$ cat src/rtl/pulse_meter.sv
// pulse_meter: measures the high width and rise-to-rise period of an asynchronous pulse train.
// Optional build macro PULSE_METER_GLITCH_FILTER_EN adds a 2-cycle agreement filter after the synchroniser.
module pulse_meter #(
  parameter int CNT_W = 16
) (
  input  logic             clk,
  input  logic             reset,
  input  logic             enable,
  input  logic             pulse_in,
  output logic             meas_valid,
  input  logic             meas_ready,
  output logic [CNT_W-1:0] high_cnt,
  output logic [CNT_W-1:0] period_cnt,
  output logic             meas_sat,
  output logic [CNT_W-1:0] pulse_count,
  output logic             overrun,
  output logic             busy
);
  typedef enum logic [1:0] {S_IDLE, S_ARM, S_HIGH, S_LOW} state_t;

  localparam logic [CNT_W-1:0] CNT_MAX = '1;
  localparam logic [CNT_W-1:0] CNT_ONE = CNT_W'(1);

  logic             sync1_q, sync2_q, level_q;
  logic             rise, fall;
  state_t           state_q, state_d;
  logic [CNT_W-1:0] wcnt_q, pcnt_q;
  logic             load_cnt, inc_w, inc_p, publish, pub_sat;
  logic             take;
  logic             meas_valid_q, meas_sat_q, overrun_q;
  logic [CNT_W-1:0] high_cnt_q, period_cnt_q, pulse_count_q;

  always_ff @(posedge clk) begin
    if (reset) begin
      sync1_q <= 1'b0;
      sync2_q <= 1'b0;
    end else begin
      sync1_q <= pulse_in;
      sync2_q <= sync1_q;
    end
  end

`ifdef PULSE_METER_GLITCH_FILTER_EN
  // The strobe fires on the second consecutive cycle of disagreement, so it is one cycle later than unfiltered.
  logic diff_q;
  logic accept;

  assign accept = diff_q && (sync2_q != level_q);

  always_ff @(posedge clk) begin
    if (reset) begin
      level_q <= 1'b0;
      diff_q  <= 1'b0;
    end else begin
      diff_q <= (sync2_q != level_q) && !accept;
      if (accept) level_q <= sync2_q;
    end
  end

  assign rise = accept & sync2_q;
  assign fall = accept & ~sync2_q;
`else
  always_ff @(posedge clk) begin
    if (reset) level_q <= 1'b0;
    else       level_q <= sync2_q;
  end

  assign rise = sync2_q & ~level_q;
  assign fall = ~sync2_q & level_q;
`endif

  always_ff @(posedge clk) begin
    if (reset) state_q <= S_IDLE;
    else       state_q <= state_d;
  end

  always_comb begin
    state_d = state_q;
    if (!enable) begin
      state_d = S_IDLE;
    end else begin
      case (state_q)
        S_IDLE: state_d = S_ARM;
        S_ARM:  if (rise) state_d = S_HIGH;
        S_HIGH: begin
          if (pcnt_q == CNT_MAX) state_d = S_ARM;
          else if (fall)         state_d = S_LOW;
        end
        S_LOW: begin
          if (rise)                   state_d = S_HIGH;
          else if (pcnt_q == CNT_MAX) state_d = S_ARM;
        end
        default: state_d = S_IDLE;
      endcase
    end
  end

  // The period counter always leads the width counter, so it alone decides saturation.
  always_comb begin
    load_cnt = 1'b0;
    inc_w    = 1'b0;
    inc_p    = 1'b0;
    publish  = 1'b0;
    pub_sat  = 1'b0;
    busy     = (state_q != S_IDLE);
    if (enable) begin
      case (state_q)
        S_ARM: load_cnt = rise;
        S_HIGH: begin
          if (pcnt_q == CNT_MAX) begin
            publish = 1'b1;
            pub_sat = 1'b1;
          end else begin
            inc_p = 1'b1;
            inc_w = !fall;
          end
        end
        S_LOW: begin
          if (rise) begin
            publish  = 1'b1;
            load_cnt = 1'b1;
          end else if (pcnt_q == CNT_MAX) begin
            publish = 1'b1;
            pub_sat = 1'b1;
          end else begin
            inc_p = 1'b1;
          end
        end
        default: ;
      endcase
    end
  end

  always_ff @(posedge clk) begin
    if (reset) begin
      wcnt_q <= '0;
      pcnt_q <= '0;
    end else if (load_cnt) begin
      wcnt_q <= CNT_ONE;
      pcnt_q <= CNT_ONE;
    end else begin
      if (inc_w) wcnt_q <= wcnt_q + CNT_ONE;
      if (inc_p) pcnt_q <= pcnt_q + CNT_ONE;
    end
  end

  assign take = publish && (!meas_valid_q || meas_ready);

  // A result arriving while the previous one is still unconsumed is dropped and flagged.
  always_ff @(posedge clk) begin
    if (reset) begin
      meas_valid_q  <= 1'b0;
      high_cnt_q    <= '0;
      period_cnt_q  <= '0;
      meas_sat_q    <= 1'b0;
      pulse_count_q <= '0;
      overrun_q     <= 1'b0;
    end else if (take) begin
      meas_valid_q  <= 1'b1;
      high_cnt_q    <= wcnt_q;
      period_cnt_q  <= pcnt_q;
      meas_sat_q    <= pub_sat;
      pulse_count_q <= pulse_count_q + CNT_ONE;
    end else begin
      if (publish)                   overrun_q    <= 1'b1;
      if (meas_valid_q && meas_ready) meas_valid_q <= 1'b0;
    end
  end

  assign meas_valid  = meas_valid_q;
  assign high_cnt    = high_cnt_q;
  assign period_cnt  = period_cnt_q;
  assign meas_sat    = meas_sat_q;
  assign pulse_count = pulse_count_q;
  assign overrun     = overrun_q;
endmodule

$ cat config.mk
export PLATFORM = asap7
export DESIGN_NAME = pulse_meter
export DESIGN_NICKNAME = d
export VERILOG_FILES = /design/src/rtl/pulse_meter.sv
export SDC_FILE = /design/constraint.sdc
export NUM_CORES = 1
export LEC_CHECK = 0
export ABC_AREA = 1
export ABC_CLOCK_PERIOD_IN_PS = 270
export BUFFER_PORTS_ARGS = -buffer_cell BUFx2_ASAP7_75t_R
export CAP_MARGIN = 20
export CORE_ASPECT_RATIO = 1.5
export CORE_MARGIN = 1.5
export CORE_UTILIZATION = 50
export CORNER = TC
export DETAILED_ROUTE_END_ITERATION = 8
export GPL_TIMING_DRIVEN = 0
export PLACE_DENSITY_LB_ADDON = 0.1
export SYNTH_ARGS = -nofsm -noshare
export SYNTH_HDL_FRONTEND = slang
export SYNTH_SLANG_ARGS = --single-unit
$ cat constraint.sdc
# times in ps, capacitances in fF
create_clock -name clk -period 270 [get_ports clk]
set_clock_uncertainty 20 [all_clocks]
set_input_delay 81 -clock clk [delete_from_list [all_inputs] [get_ports clk]]
set_output_delay 81 -clock clk [all_outputs]
set_load 5 [all_outputs]
$ cat asap7_excerpts/config.mk
# Some lines of asap7/config.mk
# The design's config.mk overrides what is set with ?=.
export DONT_USE_CELLS          = *x1p*_ASAP7* *xp*_ASAP7*
export DONT_USE_CELLS          += SDF* ICG*
export IO_PLACER_H             ?= M4
export IO_PLACER_V             ?= M5
export MIN_ROUTING_LAYER       ?= M2
export MIN_CLK_ROUTING_LAYER   ?= M4
export MAX_ROUTING_LAYER       ?= M7
$ cat asap7_excerpts/tech.lef
# Some lines of asap7/lef/asap7_tech_1x_201209.lef
LAYER M1
  TYPE ROUTING ;
  DIRECTION VERTICAL ;
  PITCH 0.036 ;
  WIDTH 0.018 ;
END M1
LAYER M2
  TYPE ROUTING ;
  DIRECTION HORIZONTAL ;
  WIDTH 0.018 ;
  PITCH 0.045 0.036 ;
END M2
LAYER M3
  TYPE ROUTING ;
  DIRECTION VERTICAL ;
  PITCH 0.036 ;
  WIDTH 0.018 ;
END M3
LAYER M4
  TYPE ROUTING ;
  DIRECTION HORIZONTAL ;
  PITCH 0.048 ;
  WIDTH 0.024 ;
END M4
LAYER M5
  TYPE ROUTING ;
  DIRECTION VERTICAL ;
  PITCH 0.048 ;
  WIDTH 0.024 ;
END M5
LAYER M6
  TYPE ROUTING ;
  DIRECTION HORIZONTAL ;
  PITCH 0.064 ;
  WIDTH 0.032 ;
END M6
LAYER M7
  TYPE ROUTING ;
  DIRECTION VERTICAL ;
  PITCH 0.064 ;
  WIDTH 0.032 ;
  TYPE ROUTING ;
  DIRECTION VERTICAL ;
END M7
# Some lines of asap7/lef/asap7sc7p5t_28_R_1x_220121a.lef
SITE asap7sc7p5t
  CLASS CORE ;
  SIZE 0.054 BY 0.270 ;
END asap7sc7p5t
$ cat asap7_excerpts/setRC.tcl
# Some lines of asap7/setRC.tcl
# kohm/um and fF/um, for estimates until the routed wires are extracted.
set_layer_rc -layer M2 -resistance 4.62311E-02 -capacitance 1.84542E-01
set_layer_rc -layer M3 -resistance 3.63251E-02 -capacitance 1.53955E-01
set_layer_rc -layer M4 -resistance 2.03083E-02 -capacitance 1.89434E-01
set_layer_rc -layer M5 -resistance 1.93005E-02 -capacitance 1.71593E-01
set_layer_rc -layer M6 -resistance 1.18619E-02 -capacitance 1.76146E-01
set_layer_rc -layer M7 -resistance 1.25311E-02 -capacitance 1.47030E-01
set_wire_rc -signal -resistance 3.23151E-02 -capacitance 1.73323E-01
set_wire_rc -clock -resistance 5.13971E-02 -capacitance 1.44549E-01
$ cat asap7_excerpts/cells.lib
/* Parts of the Liberty data used for synthesis and timing (excerpt, values as in the source).
   Cells: for some kinds of gate, the type with the most total area after synthesis (run 1). It also
   covers part of the worst setup path after layout (run 1). Delay tables are given for some arcs of
   that path. Where several tables fit an arc's edges, the slowest sets its delay; tables that set
   no delay on this path are left out. Units and nominal conditions, the same in each file, are
   given once. Other cells, attributes and tables are omitted. */
/* asap7/lib/NLDM/asap7sc7p5t_AO_RVT_TT_nldm_211120.lib.gz */
library (asap7sc7p5t_AO_RVT_TT_nldm_211120) {
  delay_model : table_lookup;
  capacitive_load_unit (1,ff);
  leakage_power_unit : "1pW";
  time_unit : "1ps";
  voltage_unit : "1V";
  nom_temperature : 25;
  nom_voltage : 0.7;
  operating_conditions (PVT_0P7V_25C) {
    process : 1;
    temperature : 25;
    voltage : 0.7;
  }
  lu_table_template (delay_template_7x7_x1) {
    variable_1 : input_net_transition;
    variable_2 : total_output_net_capacitance;
  }
  cell (AOI21x1_ASAP7_75t_R) {
    area : 0.11664;
    leakage_power () {
      value : 126.959;
    }
    pin (Y) {
      direction : output;
      function : "(!A1 * !B) + (!A2 * !B)";
      timing () {
        related_pin : "A2";
        timing_sense : negative_unate;
        timing_type : combinational;
        cell_rise (delay_template_7x7_x1) {
          index_1 ("5, 10, 20, 40, 80, 160, 320");
          index_2 ("0.36, 0.72, 1.44, 2.88, 5.76, 11.52, 23.04");
          values ( \
            "8.81627, 10.2534, 13.0825, 18.6841, 29.846, 52.1161, 96.6249", \
            "10.205, 11.6247, 14.4887, 20.0967, 31.2791, 53.5571, 98.0454", \
            "12.4691, 14.1163, 17.1697, 22.8172, 33.9947, 56.2696, 100.784", \
            "15.6743, 17.6764, 21.3561, 27.8388, 39.3208, 61.6117, 106.311", \
            "20.0445, 22.7222, 27.3163, 35.4464, 48.9634, 72.4076, 117.14", \
            "26.1347, 29.6034, 35.6474, 46.218, 63.007, 91.2883, 138.723", \
            "35.3782, 39.8761, 47.9934, 61.3944, 83.2175, 118.549, 175.997" \
          );
        }
      }
    }
    pin (A1) {
      direction : input;
      capacitance : 1.11252;
      rise_capacitance : 1.09883;
      fall_capacitance : 1.11252;
    }
    pin (A2) {
      direction : input;
      capacitance : 0.963289;
      rise_capacitance : 0.963289;
      fall_capacitance : 0.962465;
    }
    pin (B) {
      direction : input;
      capacitance : 1.13437;
      rise_capacitance : 1.13437;
      fall_capacitance : 1.1324;
    }
  }
}
/* asap7/lib/NLDM/asap7sc7p5t_SEQ_RVT_TT_nldm_220123.lib */
library (asap7sc7p5t_SEQ_RVT_TT_nldm_220123) {
  cell (DFFHQNx1_ASAP7_75t_R) {
    area : 0.2916;
    leakage_power () {
      value : 229.737;
    }
    pin (QN) {
      direction : output;
      function : "IQN";
    }
    pin (CLK) {
      direction : input;
      capacitance : 0.474736;
      rise_capacitance : 0.474467;
      fall_capacitance : 0.474736;
    }
    pin (D) {
      direction : input;
      capacitance : 0.558822;
      rise_capacitance : 0.558822;
      fall_capacitance : 0.555706;
    }
    ff (IQN,IQNN) {
      clocked_on : "CLK";
      next_state : "!D";
    }
  }
}
/* asap7/lib/NLDM/asap7sc7p5t_SIMPLE_RVT_TT_nldm_211120.lib.gz */
library (asap7sc7p5t_SIMPLE_RVT_TT_nldm_211120) {
  lu_table_template (delay_template_7x7_x1) {
    variable_1 : input_net_transition;
    variable_2 : total_output_net_capacitance;
  }
  cell (NOR2x1_ASAP7_75t_R) {
    area : 0.08748;
    pin (Y) {
      direction : output;
      function : "(!A * !B)";
      timing () {
        related_pin : "B";
        timing_sense : negative_unate;
        timing_type : combinational;
        cell_rise (delay_template_7x7_x1) {
          index_1 ("5, 10, 20, 40, 80, 160, 320");
          index_2 ("0.72, 1.44, 2.88, 5.76, 11.52, 23.04, 46.08");
          values ( \
            "8.21993, 11.1629, 16.8677, 28.0452, 50.4656, 95.2178, 184.709", \
            "9.71345, 12.7294, 18.3724, 29.6078, 52.0548, 96.8005, 186.4", \
            "12.2779, 15.8252, 21.623, 32.8967, 55.2697, 99.886, 189.438", \
            "15.6756, 20.4139, 27.8606, 39.4473, 61.8779, 106.531, 195.971", \
            "19.9003, 26.358, 36.3008, 51.8688, 75.5422, 120.47, 208.914", \
            "25.2662, 33.8815, 47.4124, 68.0857, 99.8104, 147.629, 237.408", \
            "31.9081, 43.0836, 61.2083, 89.1961, 132.093, 195.567, 292.277" \
          );
        }
      }
    }
    pin (A) {
      direction : input;
      capacitance : 1.00136;
      rise_capacitance : 0.963743;
      fall_capacitance : 1.00136;
    }
    pin (B) {
      direction : input;
      capacitance : 1.01718;
      rise_capacitance : 1.01718;
      fall_capacitance : 1.01471;
    }
  }
  cell (NOR2x2_ASAP7_75t_R) {
    area : 0.1458;
    leakage_power () {
      value : 164.126;
    }
    pin (Y) {
      direction : output;
      function : "(!A * !B)";
    }
    pin (A) {
      direction : input;
      capacitance : 1.93079;
      rise_capacitance : 1.86264;
      fall_capacitance : 1.93079;
    }
    pin (B) {
      direction : input;
      capacitance : 2.05083;
      rise_capacitance : 2.05083;
      fall_capacitance : 2.04352;
    }
  }
  cell (XOR2x2_ASAP7_75t_R) {
    area : 0.16038;
    pin (Y) {
      direction : output;
      function : "(A * !B) + (!A * B)";
      timing () {
        related_pin : "A";
        timing_sense : positive_unate;
        timing_type : combinational;
        when : "!B";
        cell_fall (delay_template_7x7_x1) {
          index_1 ("5, 10, 20, 40, 80, 160, 320");
          index_2 ("1.44, 2.88, 5.76, 11.52, 23.04, 46.08, 92.16");
          values ( \
            "26.1759, 29.8043, 35.7132, 45.9602, 65.1221, 102.716, 177.642", \
            "27.5639, 31.1877, 37.0978, 47.3571, 66.5034, 104.11, 179.029", \
            "30.7629, 34.3756, 40.287, 50.5458, 69.7226, 107.319, 182.252", \
            "37.2892, 40.904, 46.8308, 57.1119, 76.2887, 113.86, 188.787", \
            "47.2866, 51.0769, 57.1851, 67.6485, 86.8907, 124.51, 199.455", \
            "60.94, 65.0795, 71.4726, 82.0373, 101.366, 139.153, 214.097", \
            "79.6934, 84.3807, 91.3588, 102.344, 121.768, 159.486, 234.448" \
          );
        }
      }
    }
    pin (A) {
      direction : input;
      capacitance : 0.920837;
      rise_capacitance : 0.839147;
      fall_capacitance : 0.920837;
    }
    pin (B) {
      direction : input;
      capacitance : 0.972031;
      rise_capacitance : 0.972031;
      fall_capacitance : 0.964337;
    }
  }
}
; The excerpt's cells in the synthesized netlist (run 1)
[synth_cells_by_type]
columns = cell, count, total_area_um2
row1 = DFFHQNx1, 88, 25.661
row2 = NOR2x2, 56, 8.165
row3 = NOR2x1, 72, 6.299
row4 = AOI21x1, 49, 5.715
row5 = XOR2x2, 12, 1.925
row6 = types not in the excerpt (25), 283, 23.255
row7 = total, 560, 71.019

; Slew, load and delay along the final worst setup path (run 1)
; Extracted parasitics: loads include the wires, and delays are computed at the effective capacitance, not at the whole load.
[layout_launch]
path_type = register to register
launch_clock_arrival_ps = 66.1
[layout_arcs]
columns = cell, arc, edges, input_wire_delay_ps, input_transition_ps, fanout, load_fF, cell_delay_ps
row1 = DFFHQNx1, CLK->QN, rise->rise, 0.0, 30.3, 2, 3.25, 69.0
row2 = NOR2x2, B->Y, rise->fall, 0.5, 41.0, 4, 3.88, 22.1
row3 = NAND2x2, A->Y, fall->rise, 0.3, 24.3, 2, 2.58, 19.4
row4 = NOR2x2, A->Y, rise->fall, 0.2, 20.8, 3, 3.44, 17.5
row5 = AOI21x1, A2->Y, fall->rise, 0.5, 19.2, 2, 3.99, 26.6
row6 = NOR3x2, A->Y, rise->fall, 0.8, 42.5, 3, 3.43, 23.0
row7 = BUFx6f, A->Y, fall->fall, 0.3, 30.3, 2, 4.08, 25.0
row8 = BUFx12f, A->Y, fall->fall, 0.9, 10.9, 8, 16.42, 21.2
row9 = XOR2x2, A->Y, fall->fall, 3.6, 20.0, 1, 1.07, 29.8
row10 = NOR2x1, B->Y, fall->rise, 0.1, 10.5, 1, 0.66, 9.6
[layout_capture]
t_arrival_ps = 336.3
required_time_ps = 302.7
path_slack_ps = -33.6

==> results of run 1 <==
state kept, by name (all words and copies together) (netlist names):
name	flops
period_cnt	16
wcnt_q	16
overrun	1
sync2_q	1
meas_sat	1
state_q	2
pcnt_q	16
sync1_q	1
pulse_count	16
meas_valid	1
high_cnt	16
level_q	1
power groups by stage:
stage               Sequential (mW)  Clock, mW  Combinational (mW)
global route                  0.384      0.343              0.0397
floorplan                     0.402          0              0.0303
global placement              0.402          0              0.0351
detailed placement            0.402          0              0.0352
finish                        0.384      0.330              0.0379
CTS                           0.384      0.331              0.0378
layout make-up:
cell class	instances	area share [%]
Timing Repair Buffer	160	17.3
Inverter	86	4.59
Clock buffer	12	2.32
Tap cell	106	3.21
Sequential cell	88	26.7
Buffer	20	3.17
Clock inverter	4	0.636
Multi-Input combinational cell	365	42.1
kinds of logic (layout without fill, tap and decap cells):
logic type	Yosys count	count (layout)	share of synthesized area, %
AND/OR/NAND/NOR	219	220	33.1
AO/OA/AOI/OAI	133	133	19.4
buffers and inverters	108	282	8.66
flip-flops	88	88	36.1
XOR/XNOR	12	12	2.71
layer usage:
metal / vias up / wire length, um / global-route usage (%)
M2: 2708 / 487 / 14.2
M5: 0 / 37 / 2.05
M7: - / 0 / 0
M1: 2082 / - / -
M4: 46 / 65 / 1.81
M3: 157 / 781 / 17.0
M6: 0 / 0 / 0
worst max-delay path: stages, from the launching register on:
cell	delay, ps
DFFHQNx1_ASAP7_75t_R	69
NOR2x2_ASAP7_75t_R	22
NAND2x2_ASAP7_75t_R	19
NOR2x2_ASAP7_75t_R	17
AOI21x1_ASAP7_75t_R	27
NOR3x2_ASAP7_75t_R	23
BUFx6f_ASAP7_75t_R	25
BUFx12f_ASAP7_75t_R	21
XOR2x2_ASAP7_75t_R	30
NOR2x1_ASAP7_75t_R	10
worst paths after layout:
path | end | slack (ps)
setup / recovery | pulse_count[0] | -34
hold / removal | sync1_q | 11
setup reg to reg | pulse_count[0] | -34
hold reg to reg | sync2_q | 27
cells in the final DEF (no fill, tap or decap), types with 12 or more instances in the layout:
master | synthesis | final
NAND2x2_ASAP7_75t_R | 9 | 19
OAI21x1_ASAP7_75t_R | 14 | 14
NOR2x1_ASAP7_75t_R | 72 | 66
AOI21x1_ASAP7_75t_R | 49 | 49
AO21x1_ASAP7_75t_R | 60 | 60
INVx2_ASAP7_75t_R | 1 | 39
NOR2x2_ASAP7_75t_R | 56 | 62
DFFHQNx1_ASAP7_75t_R | 88 | 86
INVx1_ASAP7_75t_R | 85 | 45
XOR2x2_ASAP7_75t_R | 12 | 12
AND3x1_ASAP7_75t_R | 18 | 17
NAND2x1_ASAP7_75t_R | 32 | 23
BUFx3_ASAP7_75t_R | 4 | 110
BUFx4f_ASAP7_75t_R | 0 | 20
BUFx6f_ASAP7_75t_R | 2 | 30
AND2x2_ASAP7_75t_R | 19 | 16
timing repair:
item,CTS,global route
setup endpoints to repair,127,127
resized for setup,90,97
setup buffers,59,39
pin swaps,41,37
cloned,5,4
==> impl_metrics.py, run 1 <==
metrics = {
    "outcome": {
        "run_status": "finished with violations",
        "violations": "negative setup slack",
    },
    "die": {
        "num_io_pins": 57,
        "die_w_um": 12.7,
        "floorplan.die.height_um": 17.6,
        "die_outline_area_um2": 224,
        "core.rowCount": 53,
        "floorplan.initialDensity_pct": 51.3,
        "core_um2": 138,
    },
    "setup_path": {
        "crit_fanout": 8,
        "reg2reg_from": "pcnt_q[0]",
        "critical_path_class": "register to register",
        "worstSetupStartpointType": "register",
        "worst-endpoint-required_ps": 303,
        "endpoint_kind": "register",
        "arrival_time_worst_endpoint_ps": 336,
        "setup.worst_path.start": "pcnt_q[0]",
        "worst-r2r-cell-count": 9,
    },
    "cts": {
        "insertion_delay_ps": 67,
        "cts.htree.levels": 3,
        "clkSinkCount": 88,
        "tritoncts.num_buffers": 9,
        "clock_tree.root_cell": "BUFx4_ASAP7_75t_R",
        "cts_tree": "built",
        "cts_hold_buf": 0,
        "cts_max_path_buffers": 2,
        "clock_pin_slew_on_the_worst_setup_and_hold_paths_ps": 31,
    },
    "worst_hold_path": {
        "min_path_cells": 2,
        "hp-class": "primary input to register",
        "holdCritStartpoint": "pulse_in",
    },
    "synth": {
        "synthesis.yosys.warnings": 1,
        "synth_seq_area_share_pct": 36.1,
        "synth_top_flop_cell": "DFFHQNx1_ASAP7_75t_R",
        "synthCells": 560,
        "synth.top_cells.by_area": "DFFHQNx1_ASAP7_75t_R (36%), NOR2x2_ASAP7_75t_R (11%), NOR2x1_ASAP7_75t_R (8.9%)",
        "synth.ff_latch_count": 88,
        "async_sr_flop_fraction_pct": 0,
        "synth.distinct_cells": 30,
        "synth_commonest_cells": "DFFHQNx1_ASAP7_75t_R (88), INVx1_ASAP7_75t_R (85), NOR2x1_ASAP7_75t_R (72)",
        "synth_top_area_share_pct": 36.1,
        "synth.most_common_cell": "DFFHQNx1_ASAP7_75t_R",
        "yosysTopAreaCell": "DFFHQNx1_ASAP7_75t_R",
        "synth_fp_nets": 565,
        "syn-mean-instance-area_um2": 0.127,
        "syn_area_um2": 71.0,
    },
    "power": {
        "intPower_uw": 578,
        "power_per_cell_area_mw_per_mm2": 7820,
        "power.static_leakage_nw": 116,
        "worst_ir_drop_vdd_v": 0.00506,
        "netSwitchingFraction_pct": 23.1,
        "switchingPower_uw": 174,
        "p_total_uw": 752,
        "p_comb_share_pct": 5.0,
        "clockPowerShare_pct": 43.9,
        "share_of_total_power_in_sequential_cells_pct": 51.1,
    },
    "detailed_routing": {
        "vias": 4993,
        "postRouteAntennaNets": 0,
        "drtIter0Drc": 62,
        "drc": 0,
        "drt-wirelength-per-cell_um": 1.63,
        "routed_wirelength_mm": 1.37,
        "post_drt_via_cell_ratio": 5.94,
        "detailedRoute.firstPassIterationCount": 2,
    },
    "timing": {
        "timing.final.crit_period_ps": 304,
        "worst_slew_margin_rel_pct": 80.1,
        "timing.setup.tns_ps": -1842,
        "final_hold_viol_count": 0,
        "layout_setup_ws_ps": -33.6,
        "worst_slew_pin_slew_ps": 63.7,
        "worst_hold_margin_ps": 10.9,
        "report.final.slew_viol_count": 0,
        "grt_setup_unrepaired": "yes",
        "setup_viol_count_final": 86,
        "max_freq_ghz": 3.29,
        "final.period_utilization_pct": 112,
    },
    "global_route": {
        "first_global_vias": 4880,
        "grt_util_all_layers_pct": 7.32,
        "globalRoute.totalOverflow": 0,
        "largest_net_degree_at_the_start_of_global_routing": 17,
        "grt_pass1_wl_mm": 2.17,
    },
    "placement": {
        "placed_area_um2": 79.2,
        "pre_cts_slack_ps": -53.4,
        "port_buffers": 55,
        "placer_congestion_estimate": 0.530,
        "hpwlAfterDp_um": 940,
        "cells_after_dpl": 721,
    },
    "flow_run": {
        "drv.max_cap_violation_count": 0,
    },
    "finish": {
        "layout.nets": 735,
        "multi_input_area_um2": 40.5,
        "flow.area_growth_from_synthesis_pct": 35.5,
        "drive_gt1_share_pct": 49.7,
        "postLayoutCellArea_um2": 96.2,
        "utilization_pct": 69.6,
        "non_filler_instance_count_after_layout": 841,
        "antenna_diode_count": 0,
        "seq_area_um2": 25.7,
        "fillCellCount": 746,
    },
}
Power figures use the tool's default switching activity.
==> run 2: changes to the inputs <==
--- a/config.mk
+++ b/config.mk
@@ -19,3 +19,4 @@
 export SYNTH_ARGS = -nofsm -noshare
 export SYNTH_HDL_FRONTEND = slang
 export SYNTH_SLANG_ARGS = --single-unit
+export TNS_END_PERCENT = 5
==> constraint.sdc (replaced) <==
# times in ps, capacitances in fF
create_clock -name clk -period 270 [get_ports clk]
set_clock_uncertainty 20 [all_clocks]
set_input_delay 81 -clock clk [delete_from_list [all_inputs] [get_ports clk]]
set_output_delay 81 -clock clk [all_outputs]
set_load 2 [all_outputs]
==> run 2 against run 1 <==
Via count shrank 8.3%. Fmax grew 1.4%. First-iteration DRC count shrank 15%. Non-clock buffer count shrank 61. Sequential share of layout area grew 2.4 points. Total power shrank 7.9%. Wire length shrank 5.0%. The run still ends with negative setup slack unresolved. Critical path depth is the same. Sequential cell count is the same. Die area is the same. Global-route usage grew 0.094 points.
==> impl_metrics.py, run 2 (synthesis results as in run 1) <==
metrics = {
    "power": {
        "power_per_cell_area_mw_per_mm2": 7850,
        "power.static_leakage_nw": 96.8,
        "worst_ir_drop_vdd_v": 0.00385,
    },
    "global_route": {
        "first_global_vias": 4638,
        "grt_util_m4_pct": 2.09,
        "globalRoutem2Util_pct": 14.1,
        "grt_util_all_layers_pct": 7.41,
        "globalRoute.totalOverflow": 0,
        "top_usage_layer": "M3",
        "grt_pass1_wl_mm": 2.15,
        "grt.m3_usage_pct": 17.7,
        "largest_net_degree_at_the_start_of_global_routing": 15,
    },
    "finish": {
        "antenna_diode_count": 0,
        "flow.area_growth_from_synthesis_pct": 24.2,
        "layout_commonest_cell": "DFFHQNx1_ASAP7_75t_R",
        "layout.cells.most_common_list": "DFFHQNx1_ASAP7_75t_R (86), NOR2x1_ASAP7_75t_R (71), AO21x1_ASAP7_75t_R (60)",
        "drive_gt1_share_pct": 43.9,
        "layout.nets": 674,
    },
    "outcome": {
        "run_status": "finished with violations",
        "violations": "negative setup slack",
    },
    "detailed_routing": {
        "post_drt_via_cell_ratio": 5.87,
        "routed_wirelength_mm": 1.30,
        "drtIter0Drc": 53,
        "drt-wirelength-per-cell_um": 1.67,
        "drc": 0,
        "postRouteAntennaNets": 0,
        "vias": 4577,
        "detailedRoute.firstPassIterationCount": 2,
    },
    "timing": {
        "report.final.slew_viol_count": 0,
        "grt_setup_unrepaired": "yes",
        "worst_slew_pin_slew_ps": 62.9,
        "layout_setup_ws_ps": -29.4,
        "worst_hold_margin_ps": 13.6,
        "worst_slew_margin_rel_pct": 80.3,
        "final_hold_viol_count": 0,
        "timing.setup.tns_ps": -1579,
        "final.period_utilization_pct": 111,
        "setup_viol_count_final": 86,
        "timing.final.crit_period_ps": 299,
        "max_freq_ghz": 3.34,
    },
    "cts": {
        "cts_tree": "built",
        "clock_tree.root_cell": "BUFx4_ASAP7_75t_R",
        "cts_hold_buf": 0,
        "tritoncts.num_buffers": 9,
        "cts.htree.levels": 3,
        "insertion_delay_ps": 66,
        "clock_pin_slew_on_the_worst_setup_and_hold_paths_ps": 26,
        "cts_max_path_buffers": 2,
        "clkSinkCount": 88,
    },
    "worst_hold_path": {
        "hp-class": "primary input to register",
    },
    "setup_path": {
        "critical_path_class": "register to register",
        "endpoint_kind": "register",
        "arrival_time_worst_endpoint_ps": 332,
        "crit_fanout": 10,
        "worst-endpoint-required_ps": 303,
        "worstSetupStartpointType": "register",
    },
    "die": {
        "floorplan.die.height_um": 17.6,
        "core_um2": 138,
        "floorplan.initialDensity_pct": 51.3,
        "die_w_um": 12.7,
        "num_io_pins": 57,
        "die_outline_area_um2": 224,
        "core.rowCount": 53,
    },
    "placement": {
        "placer_congestion_estimate": 0.526,
        "port_buffers": 55,
        "hpwlAfterDp_um": 939,
    },
    "flow_run": {
        "drv.max_cap_violation_count": 0,
    },
}
run 2: cell count changes in the layout (fill, tap and decap cells not counted), moves of 3 or more:
cell	before	now
BUFx6f_ASAP7_75t_R	30	19
NOR2x2_ASAP7_75t_R	62	57
BUFx2_ASAP7_75t_R	10	48
NOR2x1_ASAP7_75t_R	66	71
BUFx3_ASAP7_75t_R	110	39
NAND2x2_ASAP7_75t_R	19	16
NAND2x1_ASAP7_75t_R	23	26
BUFx4f_ASAP7_75t_R	20	2
run 2: worst paths after layout:
path             start     endpoint  slack [ps]  cells after the start
max          pcnt_q[0]  high_cnt[1]         -29                      9
min reg2reg    sync1_q      sync2_q          25                      1
min           pulse_in      sync1_q          14                      2
max reg2reg  pcnt_q[0]  high_cnt[1]         -29                      9
run 2: critical path, cell delays in order (launching register included):
cell and delay (ps):
DFFHQNx1_ASAP7_75t_R 67, NOR2x2_ASAP7_75t_R 19, NAND2x2_ASAP7_75t_R 19, NOR2x2_ASAP7_75t_R 18, AOI21x1_ASAP7_75t_R 26, NOR3x2_ASAP7_75t_R 22
BUFx6f_ASAP7_75t_R 29, BUFx12f_ASAP7_75t_R 23, AO21x1_ASAP7_75t_R 27, NOR2x2_ASAP7_75t_R 11
run 2: metrics by stage:
stage / power (mW) / instances / area, um^2 / util, % / setup slack (ps)
final: 0.693 / 780 / 88.2 / 63.8 / -29.4
after global routing: 0.709 / 780 / 88.2 / 63.8 / -38.4
after CTS: 0.696 / 779 / 87.1 / 63.0 / -24.0
after detailed placement: 0.436 / 721 / 78.7 / 56.9 / -53.4
after global placement: 0.436 / 721 / 78.7 / 56.9 / -52.6
after floorplan: 0.431 / 560 / 71.6 / - / -25.1
run 2: report_power, final:
part,switching (mW),internal [mW],leakage (nW),total (mW)
clock network,0.135,0.136,2.70,0.271
registers,0.000691,0.384,19.4,0.385
logic,0.0221,0.0148,74.8,0.0370
run 2: repair_timing:
action / in CTS / in global routing
pin swaps: 28 / 7
gates resized for setup: 66 / 43
setup endpoints to repair: 98 / 121
setup buffers: 34 / 1
cloned: 8 / 0
run 2: cell type report:
type,count,area [um^2]
multi-input combinational,365,40.0
tap,106,3.09
timing repair buffer,97,9.39
fill,770,50.1
clock inverter,3,0.219
buffer,22,3.60
sequential,88,25.7
inverter,86,4.40
clock buffer,13,1.84
run 2: layer usage:
metal / vias up / wire length [um]
M7: - / 0
M6: 0 / 0
M5: 0 / 29
M4: 43 / 58
M3: 136 / 749
M2: 2438 / 465
M1: 1960 / -
==> run 3: changes to the inputs <==
--- a/config.mk
+++ b/config.mk
@@ -14,7 +14,6 @@
 export CORE_UTILIZATION = 50
 export CORNER = TC
 export DETAILED_ROUTE_END_ITERATION = 8
-export GPL_TIMING_DRIVEN = 0
 export PLACE_DENSITY_LB_ADDON = 0.1
 export SYNTH_ARGS = -nofsm -noshare
 export SYNTH_HDL_FRONTEND = slang
==> run 3 against run 2 <==
The run still ends with negative setup slack unresolved. Register-to-register slack improved by 3 ps. Cell count rose by 6.0%. Worst setup slack improved by 3.2 ps. Hold slack improved by 1.7 ps. Final area rose by 4.3%. Clock power rose by 15%. Sequential power barely moved. Via count rose by 4.8%. Sequential cell count did not move. Critical path type unchanged. Fmax rose by 1.1%. Sequential share of layout area fell by 1.2 points.
==> impl_metrics.py, run 3 (synthesis results as in run 1) <==
metrics = {
    "flow_run": {
        "drv.max_cap_violation_count": 0,
    },
    "detailed_routing": {
        "detail_route.wirelength.m2_um": 449,
        "routed_wirelength_mm": 1.28,
        "postRouteAntennaNets": 0,
        "wl_m4_um": 60,
        "post_drt_via_cell_ratio": 5.80,
        "detailedRoute.firstPassIterationCount": 2,
        "drt-wirelength-per-cell_um": 1.54,
        "m3RoutedLength_um": 734,
        "drc": 0,
        "vias": 4795,
        "drtIter0Drc": 43,
    },
    "setup_path": {
        "worst-r2r-cell-count": 10,
        "crit_slowest_cell": "DFFHQNx1_ASAP7_75t_R",
        "arrival_time_worst_endpoint_ps": 336,
        "worst-endpoint-required_ps": 310,
        "critical_path_cell_count": 10,
        "cpLargestDelayFamily": "simple AND/OR/NAND/NOR gates",
        "crit_fanout": 10,
        "endpoint_kind": "register",
        "worstSetupStartpointType": "register",
        "setup.worst_path.start": "pcnt_q[1]",
        "cp_cell_sequence": "NOR2x2, NAND2x2, NOR2x2, AOI21x1, NOR3x2, BUFx6f, BUFx12f, BUFx6f, AOI21x1, NOR2x1",
        "reg2reg_from": "pcnt_q[1]",
        "buffering_stage_count_on_the_worst_path_with_inverters_included": 3,
        "cpPeakStageDelay_ps": 67,
        "critical_path_class": "register to register",
    },
    "global_route": {
        "grt_util_all_layers_pct": 7.22,
        "grt_pass1_wl_mm": 2.16,
        "first_global_vias": 4943,
        "globalRoute.totalOverflow": 0,
        "largest_net_degree_at_the_start_of_global_routing": 36,
    },
    "finish": {
        "non_filler_instance_count_after_layout": 827,
        "layout.nets": 721,
        "fillCellCount": 756,
        "flow.area_growth_from_synthesis_pct": 29.6,
        "drive_gt1_share_pct": 45.2,
        "layout.cells.most_common_list": "DFFHQNx1_ASAP7_75t_R (88), BUFx3_ASAP7_75t_R (87), NOR2x1_ASAP7_75t_R (71)",
        "antenna_diode_count": 0,
        "postLayoutCellArea_um2": 92.0,
        "utilization_pct": 66.5,
        "layout_commonest_cell": "DFFHQNx1_ASAP7_75t_R",
    },
    "cts": {
        "clock_pin_slew_on_the_worst_setup_and_hold_paths_ps": 27,
        "cts_max_path_buffers": 2,
        "cts_tree": "built",
        "tritoncts.num_buffers": 9,
        "clkSinkCount": 88,
        "cts.htree.levels": 3,
        "clock_tree.root_cell": "BUFx4_ASAP7_75t_R",
        "cts_hold_buf": 0,
        "insertion_delay_ps": 65,
    },
    "die": {
        "num_io_pins": 57,
        "core_um2": 138,
        "core.rowCount": 53,
        "floorplan.die.height_um": 17.6,
        "floorplan.initialDensity_pct": 51.3,
        "die_outline_area_um2": 224,
        "die_w_um": 12.7,
    },
    "timing": {
        "grt_setup_unrepaired": "yes",
        "max_freq_ghz": 3.38,
        "setup_viol_count_final": 86,
        "timing.setup.tns_ps": -1502,
        "worst_slew_pin_slew_ps": 69.5,
        "report.final.slew_viol_count": 0,
        "timing.final.crit_period_ps": 296,
        "layout_setup_ws_ps": -26.2,
        "worst_hold_margin_ps": 15.3,
        "final_hold_viol_count": 0,
        "final.period_utilization_pct": 110,
        "worst_slew_margin_rel_pct": 78.3,
    },
    "placement": {
        "pre_cts_slack_ps": -31.0,
        "placed_area_um2": 84.6,
        "placer_congestion_estimate": 0.517,
        "hpwlAfterDp_um": 963,
        "port_buffers": 56,
        "cells_after_dpl": 788,
    },
    "worst_hold_path": {
        "holdCritStartpoint": "pulse_in",
        "hp-class": "primary input to register",
        "min_path_cells": 2,
    },
    "power": {
        "p_total_uw": 736,
        "power_per_cell_area_mw_per_mm2": 8000,
        "power.static_leakage_nw": 105,
        "worst_ir_drop_vdd_v": 0.00572,
    },
    "outcome": {
        "violations": "negative setup slack",
        "run_status": "finished with violations",
    },
}
## run 3: cell types whose count changed in the layout (fill, tap and decap cells not counted), sizes merged
cell   previous run  this run
NAND2            42        41
BUF             132       182
INV              89        87
## run 3: worst paths after layout
kind              slack, ps        endpoint
hold reg to reg          29         sync2_q
setup reg to reg        -26  pulse_count[2]
hold / removal           15         sync1_q
setup / recovery        -26  pulse_count[2]
## run 3: metal layers
layer	vias to the layer above	track usage (%)	share of wire (%)
M7	-	0	0
M5	0	1.65	2.5
M6	0	0	0
M2	2554	13.5	35
M4	42	1.74	4.7
M3	146	17.6	58
M1	2053	-	-
## run 3: final cells by class
| cell class | count | area [um^2] | area share (%) |
|---|---|---|---|
| clock buffer | 15 | 2.43 | 2.65 |
| clock inverter | 1 | 0.0729 | 0.0792 |
| inverter | 86 | 4.23 | 4.59 |
| multi-input combinational | 364 | 39.8 | 43.2 |
| sequential | 88 | 25.7 | 27.9 |
| tap | 106 | 3.09 | 3.36 |
| timing repair buffer | 167 | 16.8 | 18.2 |
## run 3: power by group
group          total, mW  switching [mW]  leakage [nW]  internal [mW]
clock              0.313           0.133          3.47          0.179
combinational     0.0389          0.0221          82.0         0.0168
sequential         0.384        0.000596          19.3          0.384
## run 3: what timing repair did
action | CTS | global route
pin swaps | 47 | 19
hold endpoints to repair | 0 | 0
setup buffers | 17 | 3
resized for setup | 55 | 31
setup endpoints to repair | 93 | 112
gates cloned | 2 | 1
## run 3: worst register-to-register path: stages, from the launching register on
cell                  delay [ps]
DFFHQNx1_ASAP7_75t_R          67
NOR2x2_ASAP7_75t_R            19
NAND2x2_ASAP7_75t_R           19
NOR2x2_ASAP7_75t_R            18
AOI21x1_ASAP7_75t_R           26
NOR3x2_ASAP7_75t_R            26
BUFx6f_ASAP7_75t_R            27
BUFx12f_ASAP7_75t_R           20
BUFx6f_ASAP7_75t_R            23
AOI21x1_ASAP7_75t_R           15
NOR2x1_ASAP7_75t_R            12
